**src/rtl/slave_port_arb_4m.sv**
```systemverilog
// -----------------------------------------------------------------------------
// slave_port_arb_4m
// Round-robin arbiter and transaction sequencer in front of one slave port of
// the 4-master request/acknowledge interconnect.
//
// The winning master's command is captured into the slave-side registers and
// held stable until the slave acknowledges. A programmable watchdog aborts the
// transaction if the slave never answers. Acknowledge and read data are routed
// back to the owning master in the same cycle as the slave ack.
//
// Ports
//   iClk, iRst                clock, synchronous active-high reset
//   iMstReq/Cmd/Addr/Sel/WData packed per-master request and command fields
//   oMstAck, oMstErr          per-master acknowledge / abort flag
//   oMstRData                 read data shared by all masters (0 when no ack)
//   oSlv*                     registered slave command
//   iSlvAck, iSlvRData        slave acknowledge and read data
//   iToCfg                    watchdog limit in cycles, 0 disables
//   oGrant                    one-hot current owner, 0 when idle
//   oTimeout                  one-cycle pulse on watchdog abort
// -----------------------------------------------------------------------------
module slave_port_arb_4m #(
    parameter int CMD_W = 1,
    parameter int AW    = 10,
    parameter int DW    = 32,
    parameter int SW    = 4,
    parameter int TO_W  = 8
) (
    input  logic                iClk,
    input  logic                iRst,
    input  logic [3:0]          iMstReq,
    input  logic [4*CMD_W-1:0]  iMstCmd,
    input  logic [4*AW-1:0]     iMstAddr,
    input  logic [4*SW-1:0]     iMstSel,
    input  logic [4*DW-1:0]     iMstWData,
    output logic [3:0]          oMstAck,
    output logic [3:0]          oMstErr,
    output logic [DW-1:0]       oMstRData,
    output logic                oSlvReq,
    output logic [CMD_W-1:0]    oSlvCmd,
    output logic [AW-1:0]       oSlvAddr,
    output logic [SW-1:0]       oSlvSel,
    output logic [DW-1:0]       oSlvWData,
    input  logic                iSlvAck,
    input  logic [DW-1:0]       iSlvRData,
    input  logic [TO_W-1:0]     iToCfg,
    output logic [3:0]          oGrant,
    output logic                oTimeout
);

    typedef enum logic [0:0] {
        IDLE = 1'b0,
        BUSY = 1'b1
    } state_t;

    localparam logic [TO_W-1:0] CNT_ONE = {{(TO_W-1){1'b0}}, 1'b1};
    localparam logic [TO_W-1:0] CNT_MAX = {TO_W{1'b1}};

    state_t             state_q, state_d;
    logic [1:0]         ptr_q, ptr_d;
    logic [3:0]         grant_q, grant_d;
    logic               slv_req_q, slv_req_d;
    logic [CMD_W-1:0]   slv_cmd_q, slv_cmd_d;
    logic [AW-1:0]      slv_addr_q, slv_addr_d;
    logic [SW-1:0]      slv_sel_q, slv_sel_d;
    logic [DW-1:0]      slv_wdata_q, slv_wdata_d;
    logic [TO_W-1:0]    cnt_q, cnt_d;

    logic               win_found_s;
    logic [1:0]         win_idx_s;
    logic [1:0]         cand_s;
    logic               ack_fire_s;
    logic               to_fire_s;

    // Round-robin search: first requester starting at ptr, wrapping mod 4.
    always_comb begin
        win_found_s = 1'b0;
        win_idx_s   = 2'd0;
        cand_s      = 2'd0;
        for (int i = 0; i < 4; i++) begin
            cand_s = ptr_q + i[1:0];
            if (!win_found_s && iMstReq[cand_s]) begin
                win_found_s = 1'b1;
                win_idx_s   = cand_s;
            end else begin
                win_found_s = win_found_s;
            end
        end
    end

    // Completion events; slave ack wins over a coinciding watchdog expiry, and
    // a reset cycle never completes the owner's transaction.
    always_comb begin
        ack_fire_s = (state_q == BUSY) && iSlvAck && !iRst;
        to_fire_s  = (state_q == BUSY) && !iSlvAck && !iRst &&
                     (iToCfg != {TO_W{1'b0}}) && (cnt_q == (iToCfg - CNT_ONE));
    end

    // Next-state logic for the IDLE/BUSY sequencer and its datapath registers.
    always_comb begin
        state_d     = state_q;
        ptr_d       = ptr_q;
        grant_d     = grant_q;
        slv_req_d   = slv_req_q;
        slv_cmd_d   = slv_cmd_q;
        slv_addr_d  = slv_addr_q;
        slv_sel_d   = slv_sel_q;
        slv_wdata_d = slv_wdata_q;
        cnt_d       = cnt_q;
        case (state_q)
            IDLE: begin
                if (win_found_s) begin
                    state_d     = BUSY;
                    ptr_d       = win_idx_s + 2'd1;
                    grant_d     = 4'b0001 << win_idx_s;
                    slv_req_d   = 1'b1;
                    slv_cmd_d   = iMstCmd[win_idx_s*CMD_W +: CMD_W];
                    slv_addr_d  = iMstAddr[win_idx_s*AW +: AW];
                    slv_sel_d   = iMstSel[win_idx_s*SW +: SW];
                    slv_wdata_d = iMstWData[win_idx_s*DW +: DW];
                    cnt_d       = {TO_W{1'b0}};
                end else begin
                    state_d = IDLE;
                end
            end
            BUSY: begin
                if (ack_fire_s || to_fire_s) begin
                    state_d   = IDLE;
                    grant_d   = 4'b0000;
                    slv_req_d = 1'b0;
                end else if (cnt_q != CNT_MAX) begin
                    cnt_d = cnt_q + CNT_ONE;
                end else begin
                    cnt_d = cnt_q;
                end
            end
            default: begin
                state_d   = IDLE;
                grant_d   = 4'b0000;
                slv_req_d = 1'b0;
            end
        endcase
    end

    // State and datapath registers with synchronous reset.
    always_ff @(posedge iClk) begin
        if (iRst) begin
            state_q     <= IDLE;
            ptr_q       <= 2'd0;
            grant_q     <= 4'b0000;
            slv_req_q   <= 1'b0;
            slv_cmd_q   <= {CMD_W{1'b0}};
            slv_addr_q  <= {AW{1'b0}};
            slv_sel_q   <= {SW{1'b0}};
            slv_wdata_q <= {DW{1'b0}};
            cnt_q       <= {TO_W{1'b0}};
        end else begin
            state_q     <= state_d;
            ptr_q       <= ptr_d;
            grant_q     <= grant_d;
            slv_req_q   <= slv_req_d;
            slv_cmd_q   <= slv_cmd_d;
            slv_addr_q  <= slv_addr_d;
            slv_sel_q   <= slv_sel_d;
            slv_wdata_q <= slv_wdata_d;
            cnt_q       <= cnt_d;
        end
    end

    // Zero-latency return path to the owner; grant_q is one-hot while BUSY.
    always_comb begin
        oMstAck   = (ack_fire_s || to_fire_s) ? grant_q : 4'b0000;
        oMstErr   = to_fire_s ? grant_q : 4'b0000;
        oMstRData = ack_fire_s ? iSlvRData : {DW{1'b0}};
        oTimeout  = to_fire_s;
    end

    assign oSlvReq   = slv_req_q;
    assign oSlvCmd   = slv_cmd_q;
    assign oSlvAddr  = slv_addr_q;
    assign oSlvSel   = slv_sel_q;
    assign oSlvWData = slv_wdata_q;
    assign oGrant    = grant_q;

endmodule

```
**config.mk**
```make
export PLATFORM = asap7
export DESIGN_NAME = slave_port_arb_4m
export DESIGN_NICKNAME = d
export VERILOG_FILES = /design/src/rtl/slave_port_arb_4m.sv
export SDC_FILE = /design/constraint.sdc
export NUM_CORES = 1
export LEC_CHECK = 0
export ABC_AREA = 1
export BUFFER_PORTS_ARGS = -buffer_cell BUFx4_ASAP7_75t_R
export CAP_MARGIN = 20
export CORE_MARGIN = 0.5
export CORE_UTILIZATION = 40
export CORNER = TC
export DETAILED_ROUTE_END_ITERATION = 12
export PLACE_DENSITY = 0.69
export SLEW_MARGIN = 20
export SYNTH_ARGS = -nofsm -noshare
export SYNTH_HDL_FRONTEND = slang
export SYNTH_SLANG_ARGS = --single-unit
```
**constraint.sdc**
```tcl
# times in ps, capacitances in fF
create_clock -name iClk -period 565 [get_ports iClk]
set_clock_uncertainty 10 [all_clocks]
set_input_delay 56.5 -clock iClk [delete_from_list [all_inputs] [get_ports iClk]]
set_output_delay 56.5 -clock iClk [all_outputs]
set_load 2 [all_outputs]
```
==> flow_metrics.tcl, run 1 <==
set metrics [dict create \
    status "completed" \
    dp_hpwl_um 1931 \
    ctsLongestPathBuffers 2 \
    synth_cell_type_count 26 \
    cts_hold_buffers 0 \
    vdd_ir_drop_max_mv 8.804 \
    tightest_slew_ps 221.6 \
    maxCapViolations 0 \
    grt_max_degree 95 \
    start_util_pct 40.85 \
    cpMaxStageDelayCell "DFFHQNx1" \
    syn_avg_cell_area_um2 0.1148 \
    ctsHtreeMaxLevel 3 \
    drcViolationCount 0 \
    crit_required_ps 612 \
    grt_pass1_wl_um 4025 \
    seq_area_um2 18.37 \
    fp-row-count 57 \
    yosysSeqAreaShare_pct 18.72 \
    hold_ws_ps 32.34 \
    tns_ps 0 \
    hold_viol 0 \
    crit_arrival_ps 556 \
    synth_top_area_share_pct 19.14 \
    root_buffer "BUFx4" \
    ant_nets 0 \
    setup_viol 0 \
    clkTransAtPathRegs_ps 23 \
    final_nets 1377 \
    synth_area_um2 98.12 \
    yosysTopAreaCell "AOI21x1" \
    power_density_mw_per_mm2 11630 \
    num_antenna_cells 0 \
    placed_cells 1240 \
    grt_use_total_pct 11.13 \
    period_share_pct 90.15 \
    fp.dieH_um 16.66 \
    wl_per_cell_um 1.987 \
    fin_cells 1261 \
    grt_pass1_vias 8246 \
    crit_type "reg2reg" \
    dpl_worst_slack_ps 115.0 \
    end_kind "flip-flop" \
    layout_commonest_cell "BUFx4" \
    drtPass1Iterations 5 \
    layout-drive-gt1-share_pct 34.96 \
    cp_max_fo 41 \
    maxSlewViolCount 0 \
    clock_latency_ps 62 \
    dieWidth_um 16.66 \
    vias 8202 \
    portBuffers 327 \
    cp-start-kind "flip-flop" \
    max_freq_mhz 1963 \
    min_period_ps 509.3 \
    nFillCells 1346 \
    io-pin-count 328 \
    routed_via_density 6.504 \
    cts_made_buffers 9 \
    ys_ff_latch 63 \
    synth.area.top_cells "AOI21x1 (19%), DFFHQNx1 (19%), NAND3x1 (17%)" \
    core-area_um2 240.2 \
    yosys_warnings 1 \
    cts_tree "built" \
    multi_input_area_um2 69.81 \
    worstPathCellList "NAND2x1, OAI21x1, AND2x2, NOR2x2, AND2x2, NAND2x2, BUFx6f, BUFx24, BUFx24, NAND3x1, AOI21x1, NOR2x1, AOI21x1" \
    cts_setup_buffers 0 \
    overflow 0 \
    cts-resized-gates 0 \
    drt_iter0_drc 126 \
    final_cell_mix "BUFx4 (336), AOI21x1 (161), NAND2x1 (119)" \
    finalWeightedCongestion 0.5661 \
    grt_setup_unrepaired "false" \
    p_leak_nw 116.8 \
    power_mw 1.560 \
    postRouteWirelength_um 2505 \
    synthCells 855 \
    dieArea_um2 277.6 \
    hold_class "in2reg" \
    syn-num-nets 1090 \
    cts.sink_count 63 \
    post-route-worst-setup-slack_ps 55.67 \
    slowest_delay_ps 97 \
    slew_headroom_pct 30.75 \
    area_delta_synth_final_pct 36.75 \
]
power breakdown:
part | leakage [nW] | internal, mW | switching, mW | total, mW
combinational | 100 | 0.449 | 0.751 | 1.20
sequential | 14.3 | 0.219 | 0.0336 | 0.253
clock | 2.34 | 0.0580 | 0.0493 | 0.107
total | 117 | 0.726 | 0.834 | 1.56
cells in the mapped netlist:
cell type and instances:
XNOR2x2 1, NOR3x1 3, NAND3x1 101, NOR2x1 95, DFFHQNx1 63, NAND2x2 4
AO21x1 54, NAND2x1 119, AND2x2 14, OR3x1 3, NAND3x2 1, NOR3x2 2
BUFx6f 7, BUFx3 11, XOR2x2 3, OA21x2 6, AO22x1 1, INVx2 3
BUFx2 42, OR2x2 2, AND3x1 40, NOR2x2 3, INVx1 87, AOI21x1 161
OAI21x1 21, BUFx4f 8
worst max-delay path, delay by kind of cell (launching register included):
| family | cells | cell delay [ps] |
|---|---|---|
| and+or+nand+nor | 7 | 174 |
| buffers and inverters | 3 | 119 |
| DFF | 1 | 97 |
| AOI/OAI and AO/OA | 3 | 49 |
metrics by stage:
step	area, um2	utilization, %
final	134.2	55.87
after global routing	134.2	55.87
after CTS	132.2	55.05
after detailed placement	130.4	54.28
after global placement	130.4	54.28
after floorplan	98.12	-
metal layers:
metal / routed length (um) / global-route usage [%]
M7: 0 / 0
M6: 0 / 0
M5: 148 / 4.498
M4: 341 / 6.200
M3: 1153 / 20.54
M2: 861 / 23.59
kinds of logic after synthesis:
group	after synthesis	share of synthesized area (%)
and+or+nand+nor	387	43.27
AOI/OAI and AO/OA	243	27.21
buffers and inverters	158	10.15
DFF	63	18.72
xor gates and xnor gates	4	0.6538
registers in the layout, summed over array words and instances, names as in the netlist:
register,flops
oSlvWData,32
oSlvAddr,10
cnt_q,8
oGrant,4
oSlvSel,4
ptr_q,2
oSlvCmd,1
oSlvReq,1
state_q,1
final timing paths:
kind | start | end | slack, ps | depth (start not counted)
worst max register to register | ptr_q[0]$_SDFFE_PP0P_ | oSlvWData[29]$_SDFFE_PP0P_ | 56 | 13
worst max-delay path | ptr_q[0]$_SDFFE_PP0P_ | oSlvWData[29]$_SDFFE_PP0P_ | 56 | 13
worst min-delay path | iMstWData[80] | oSlvWData[16]$_SDFFE_PP0P_ | 32 | 5
worst min register to register | cnt_q[7]$_SDFFE_PP0P_ | cnt_q[7]$_SDFFE_PP0P_ | 57 | 1
cell type report:
class / instances / share of cell area [%]
tap: 114 / 2.477
clock inverter: 1 / 0.05433
inverter: 90 / 2.999
clock buffer: 15 / 1.337
sequential: 63 / 13.69
multi-input combinational: 634 / 52.03
timing repair buffer: 344 / 27.41
(Power assumes the default switching activity.)
==> run 2: changes to the inputs <==
--- a/config.mk
+++ b/config.mk
@@ -8,6 +8,7 @@
 export ABC_AREA = 1
 export BUFFER_PORTS_ARGS = -buffer_cell BUFx4_ASAP7_75t_R
 export CAP_MARGIN = 20
+export CORE_ASPECT_RATIO = 1.4
 export CORE_MARGIN = 0.5
 export CORE_UTILIZATION = 40
 export CORNER = TC
==> constraint.sdc (replaced) <==
# times in ps, capacitances in fF
create_clock -name iClk -period 565 [get_ports iClk]
set_clock_uncertainty 10 [all_clocks]
set_input_delay 56.5 -clock iClk [delete_from_list [all_inputs] [get_ports iClk]]
set_output_delay 56.5 -clock iClk [all_outputs]
set_load 5 [all_outputs]
==> run 2 against run 1 <==
Critical path depth is 2 lower. Setup slack better by 46 ps. Highest routed layer unchanged. Sequential share of layout area is 0.081 points higher. Critical endpoint is now oSlvAddr[2]$_SDFFE_PP0P_. First-iteration DRC count is 16% lower. Fmax is 9.9% higher. Hold slack worse by 0.88 ps. Total power is 3.0% higher. Critical path type unchanged. Routed wire length is 0.48% lower. Combinational power hardly changed.
==> flow_metrics.tcl, run 2 (synthesized netlist as in run 1, its figures left out) <==
set metrics [dict create \
    maxCapViolations 0 \
    cts_made_buffers 9 \
    cts-resized-gates 0 \
    p_leak_nw 113.6 \
    min_period_ps 463.4 \
    dieArea_um2 278.1 \
    layout_commonest_cell "BUFx4" \
    area_delta_synth_final_pct 35.94 \
    root_buffer "BUFx4" \
    drcViolationCount 0 \
    ctsLongestPathBuffers 2 \
    dp_hpwl_um 1934 \
    final_cell_mix "BUFx4 (336), AOI21x1 (161), NAND2x1 (119)" \
    portBuffers 327 \
    layout-drive-gt1-share_pct 34.62 \
    hold_class "in2reg" \
    hold-path-cell-count 5 \
    postRouteWirelength_um 2493 \
    rr_endpoint "oSlvAddr[2]$_SDFFE_PP0P_" \
    largest_reg_flops 32 \
    cpMaxStageDelayCell "DFFHQNx1" \
    vdd_ir_drop_max_mv 5.807 \
    status "completed" \
    ant_nets 0 \
    seq_area_um2 18.37 \
    grt_use_total_pct 11.06 \
    cp_max_fo 94 \
    crit_buf_inv 1 \
    clock_latency_ps 63 \
    io-pin-count 328 \
    dieWidth_um 14.24 \
    holdCritStartpoint "iMstCmd[2]" \
    overflow 0 \
    finalWeightedCongestion 0.5689 \
    grt_pass1_wl_um 3935 \
    clkTransAtPathRegs_ps 25 \
    crit_required_ps 612 \
    wl_per_cell_um 1.952 \
    worstHoldEndpoint "oSlvCmd$_SDFFE_PP0P_" \
    grt_pass1_vias 8259 \
    period_share_pct 82.01 \
    final_nets 1371 \
    multi_input_area_um2 69.81 \
    fp.dieH_um 19.53 \
    crit_type "reg2reg" \
    maxSlewViolCount 0 \
    start_util_pct 40.56 \
    cts.sink_count 63 \
    end_kind "flip-flop" \
    num_antenna_cells 0 \
    grt_max_degree 95 \
    crit_arrival_ps 510 \
    r2r_setup_slack_ps 102 \
    cp-start-kind "flip-flop" \
    tns_ps 0 \
    power_density_mw_per_mm2 12040 \
    tightest_slew_ps 214.2 \
    fp-row-count 68 \
    grt_setup_unrepaired "false" \
    core-area_um2 241.9 \
    ctsHtreeMaxLevel 3 \
    cts_hold_buffers 0 \
    hold_viol 0 \
    cts_tree "built" \
    path_delay_family "simple AND/OR/NAND/NOR gates" \
    cts_setup_buffers 0 \
    hold_ws_ps 31.46 \
    drtPass1Iterations 4 \
    vias 8171 \
    routed_via_density 6.399 \
    slowest_delay_ps 98 \
    nFillCells 1351 \
    setup_viol 0 \
    r2r_cells 11 \
    slew_headroom_pct 33.08 \
    timing.rr.start "ptr_q[0]$_SDFFE_PP0P_" \
    worstPathCellList "NAND2x1, OAI21x1, AND2x2, NOR2x2, AND2x2, NAND2x2, BUFx10, NAND3x1, AOI21x1, NOR2x1, AOI21x1" \
    drt_iter0_drc 106 \
    max_freq_mhz 2158 \
    critical_path_depth 11 \
]
==> run 2: cell count changes in the layout (fill, tap and decap cells not counted) <==
| cell | previous run | this run |
|---|---|---|
| BUFx10 | 4 | 3 |
| BUFx16f | 2 | 0 |
| BUFx2 | 2 | 0 |
| BUFx24 | 3 | 2 |
| BUFx3 | 6 | 5 |
| BUFx4f | 1 | 0 |
| INVx2 | 2 | 3 |
| INVx3 | 3 | 2 |
| INVx5 | 0 | 1 |
| INVx6 | 0 | 1 |
==> run 2: where the power goes <==
| group | total, mW | switching, mW | internal, mW |
|---|---|---|---|
| combinational | 1.22 | 0.795 | 0.421 |
| sequential | 0.252 | 0.0331 | 0.219 |
| clock | 0.138 | 0.0564 | 0.0815 |
| total | 1.61 | 0.885 | 0.722 |
==> run 2: worst max-delay path by stage <==
stage	start	end	slack, ps
finish	ptr_q[0]$_SDFFE_PP0P_	oSlvAddr[2]$_SDFFE_PP0P_	102
global route	ptr_q[0]$_SDFFE_PP0P_	oSlvWData[14]$_SDFFE_PP0P_	90
CTS	state_q$_SDFF_PP0_	oMstAck[2]	117
detailed placement	ptr_q[0]$_SDFFE_PP0P_	oSlvWData[14]$_SDFFE_PP0P_	124
global placement	ptr_q[0]$_SDFFE_PP0P_	oSlvWData[14]$_SDFFE_PP0P_	127
floorplan	iToCfg[0]	oMstAck[0]	204
==> run 2: stage by stage <==
| step | setup slack, ps | total power [mW] | cells | cell area [um2] | util (%) |
|---|---|---|---|---|---|
| after floorplan | 203.6 | 1.315 | 855 | 98.12 | - |
| after global routing | 89.72 | 1.677 | 1277 | 133.4 | 55.14 |
| after global placement | 127.3 | 1.472 | 1261 | 130.9 | 54.11 |
| final | 101.6 | 1.607 | 1277 | 133.4 | 55.14 |
| after detailed placement | 124.0 | 1.477 | 1261 | 130.9 | 54.11 |
| after CTS | 117.3 | 1.613 | 1277 | 133.4 | 55.14 |
==> run 2: worst reg2reg max path: stages (launching register included) <==
cell and delay, ps:
DFFHQNx1 98, NAND2x1 37, OAI21x1 25, AND2x2 32
NOR2x2 15, AND2x2 26, NAND2x2 12, BUFx10 44
NAND3x1 113, AOI21x1 19, NOR2x1 17, AOI21x1 11
==> run 2: cell type report <==
| cell class | instances | area share (%) |
|---|---|---|
| Multi-Input combinational cell | 634 | 52.33 |
| Timing Repair Buffer | 338 | 26.05 |
| Sequential cell | 63 | 13.77 |
| Inverter | 90 | 3.006 |
| Tap cell | 136 | 2.973 |
| Clock buffer | 13 | 1.650 |
| Clock inverter | 3 | 0.2186 |
==> run 2: routing by layer <==
layer / vias to the layer above / GRT usage, % / part of all wire, % / wire (um)
M7: - / 0 / 0 / 0
M6: 0 / 0 / 0 / 0
M5: 0 / 5.622 / 9.3 / 232
M4: 225 / 6.354 / 12 / 302
M3: 462 / 21.57 / 48 / 1185
M2: 4121 / 20.82 / 31 / 773
M1: 3363 / - / - / -
==> run 3: changes to the inputs <==
--- a/config.mk
+++ b/config.mk
@@ -13,7 +13,7 @@
 export CORE_UTILIZATION = 40
 export CORNER = TC
 export DETAILED_ROUTE_END_ITERATION = 12
-export PLACE_DENSITY = 0.69
+export PLACE_DENSITY = 0.72
 export SLEW_MARGIN = 20
 export SYNTH_ARGS = -nofsm -noshare
 export SYNTH_HDL_FRONTEND = slang
==> constraint.sdc (replaced) <==
# times in ps, capacitances in fF
create_clock -name iClk -period 385 [get_ports iClk]
set_clock_uncertainty 10 [all_clocks]
set_input_delay 38.5 -clock iClk [delete_from_list [all_inputs] [get_ports iClk]]
set_output_delay 38.5 -clock iClk [all_outputs]
set_load 5 [all_outputs]
==> run 3 against run 2 <==
The run now ends with negative setup slack unresolved. Routed wire length increased by 8.1%. Critical path depth up 2. Global-route usage rose by 0.40 points. Final cell count rose by 3.5%. Combinational power rose by 73%. Cell area rose by 6.2%. Largest power group unchanged. Total power rose by 66%. Register-to-register slack worse by 110 ps. Count of clock-buffer cells in the layout grew 1. Sequential power rose by 44%.
==> flow_metrics.tcl, run 3 (synthesized netlist as in run 1, its figures left out) <==
set metrics [dict create \
    grt_pass1_wl_um 4082 \
    fp.dieH_um 19.53 \
    drtPass1Iterations 3 \
    final_nets 1416 \
    crit_buf_inv 3 \
    fp-row-count 68 \
    slowest_delay_ps 67 \
    p_leak_nw 126.8 \
    final_cell_mix "BUFx4 (328), AOI21x1 (161), NAND2x1 (102)" \
    r2r_cells 13 \
    dieWidth_um 14.24 \
    multi_input_area_um2 71.18 \
    area_delta_synth_final_pct 44.41 \
    tightest_slew_ps 158.6 \
    start_util_pct 40.56 \
    vias 8526 \
    ant_nets 0 \
    end_kind "flip-flop" \
    hold_viol 0 \
    largest_reg_flops 32 \
    r2r_setup_slack_ps -12 \
    period_share_pct 103.0 \
    dieArea_um2 278.1 \
    nFillCells 1260 \
    crit_arrival_ps 437 \
    rr_endpoint "oSlvWData[4]$_SDFFE_PP0P_" \
    path_delay_family "simple AND/OR/NAND/NOR gates" \
    wl_per_cell_um 2.038 \
    postRouteWirelength_um 2694 \
    ctsLongestPathBuffers 2 \
    post-route-worst-setup-slack_ps -11.56 \
    grt_max_degree 53 \
    cp-start-kind "flip-flop" \
    overflow 0 \
    dp_hpwl_um 2095 \
    portBuffers 327 \
    setup_viol 20 \
    drcViolationCount 0 \
    layout-drive-gt1-share_pct 38.87 \
    crit_type "reg2reg" \
    seq_area_um2 18.37 \
    hold-path-cell-count 5 \
    clkTransAtPathRegs_ps 23 \
    num_antenna_cells 0 \
    tns_ps -123.2 \
    clock_latency_ps 64 \
    timing.rr.start "ptr_q[0]$_SDFFE_PP0P_" \
    hold_ws_ps 9.438 \
    vdd_ir_drop_max_mv 8.664 \
    cts_made_buffers 9 \
    slew_headroom_pct 50.44 \
    cp_max_fo 37 \
    crit_start "ptr_q[0]$_SDFFE_PP0P_" \
    layout_commonest_cell "BUFx4" \
    min_period_ps 396.6 \
    grt_use_total_pct 11.46 \
    finalWeightedCongestion 0.5981 \
    violations "negative setup slack" \
    maxSlewViolCount 0 \
    crit_required_ps 425 \
    routed_via_density 6.449 \
    hold_class "in2reg" \
    holdCritStartpoint "iMstWData[5]" \
    worstHoldEndpoint "oSlvWData[5]$_SDFFE_PP0P_" \
    core-area_um2 241.9 \
    maxCapViolations 0 \
    cpMaxStageDelayCell "DFFHQNx1" \
    placed_cells 1283 \
    drt_iter0_drc 101 \
    grt_setup_unrepaired "true" \
    path_common_cell "NOR2x1" \
    cts_tree "built" \
    worstPathCellList "BUFx6f, NAND2x2, OAI21x1, NOR2x1, INVx1, NOR2x1, NAND2x2, NOR2x1, NOR3x2, BUFx10, AOI21x1, NOR2x1, AOI21x1" \
    cts.sink_count 63 \
    fin_cells 1322 \
    grt_pass1_vias 8665 \
    max_freq_mhz 2522 \
    status "complete, but fails checks" \
    power_density_mw_per_mm2 18770 \
    io-pin-count 328 \
    ctsHtreeMaxLevel 3 \
    root_buffer "BUFx4" \
]
[run 3: worst max-delay path by stage]
| stage | cells after the start | slack [ps] | endpoint |
|---|---|---|---|
| after CTS | 10 | -0.7 | oMstAck[2] |
| after detailed placement | 14 | 2 | oSlvAddr[6]$_SDFFE_PP0P_ |
| final | 13 | -12 | oSlvWData[4]$_SDFFE_PP0P_ |
| after global routing | 13 | -32 | oSlvWData[4]$_SDFFE_PP0P_ |
| after global placement | 14 | 5 | oSlvWData[24]$_SDFFE_PP0P_ |
| after floorplan | 15 | 29 | oSlvWData[23]$_SDFFE_PP0P_ |
[run 3: cell type report]
cell class | instances | share of cell area (%)
clock buffer | 14 | 1.440
clock inverter | 2 | 0.1235
inverter | 90 | 2.840
multi-input combinational | 634 | 50.23
sequential | 63 | 12.96
tap | 136 | 2.799
timing repair buffer | 383 | 29.60
[run 3: power breakdown]
group | total, mW | switching [mW] | internal [mW]
Clock | 0.185 | 0.0795 | 0.105
Combinational | 2.11 | 1.27 | 0.837
Sequential | 0.364 | 0.0425 | 0.321
[run 3: repair_timing]
item | in CTS | in global routing
cloned | 0 | 8
pin swaps | 7 | 31
gates resized for setup | 6 | 48
hold buffers | 2 | 0
setup buffers | 5 | 8
setup endpoints to repair | 9 | 59
endpoints found under the hold margin | 1 | 0
[run 3: worst min-delay path: stages]
cell and delay (ps):
BUFx4 22, NAND2x2 9, AOI21x1 9, NOR2x1 11, AOI21x1 9
[run 3: metrics by stage]
stage / worst slack, ps / cell area [um2] / power [mW] / utilization, %
4_1_cts: -0.7427 / 136.7 / 2.438 / 56.52
3_5_place_dp: 1.541 / 133.8 / 2.253 / 55.32
2_1_floorplan: 28.97 / 98.12 / 1.930 / -
5_1_grt: -32.36 / 141.7 / 2.760 / 58.58
3_3_place_gp: 5.341 / 133.8 / 2.246 / 55.32
6_report: -11.56 / 141.7 / 2.660 / 58.58
[run 3: layer usage]
layer	vias up	wire length (um)	GRT usage [%]
M3	519	1321	22.30
M4	228	278	5.156
M6	0	0	0
M2	4328	862	22.81
M1	3451	-	-
M5	0	231	6.014
M7	-	0	0
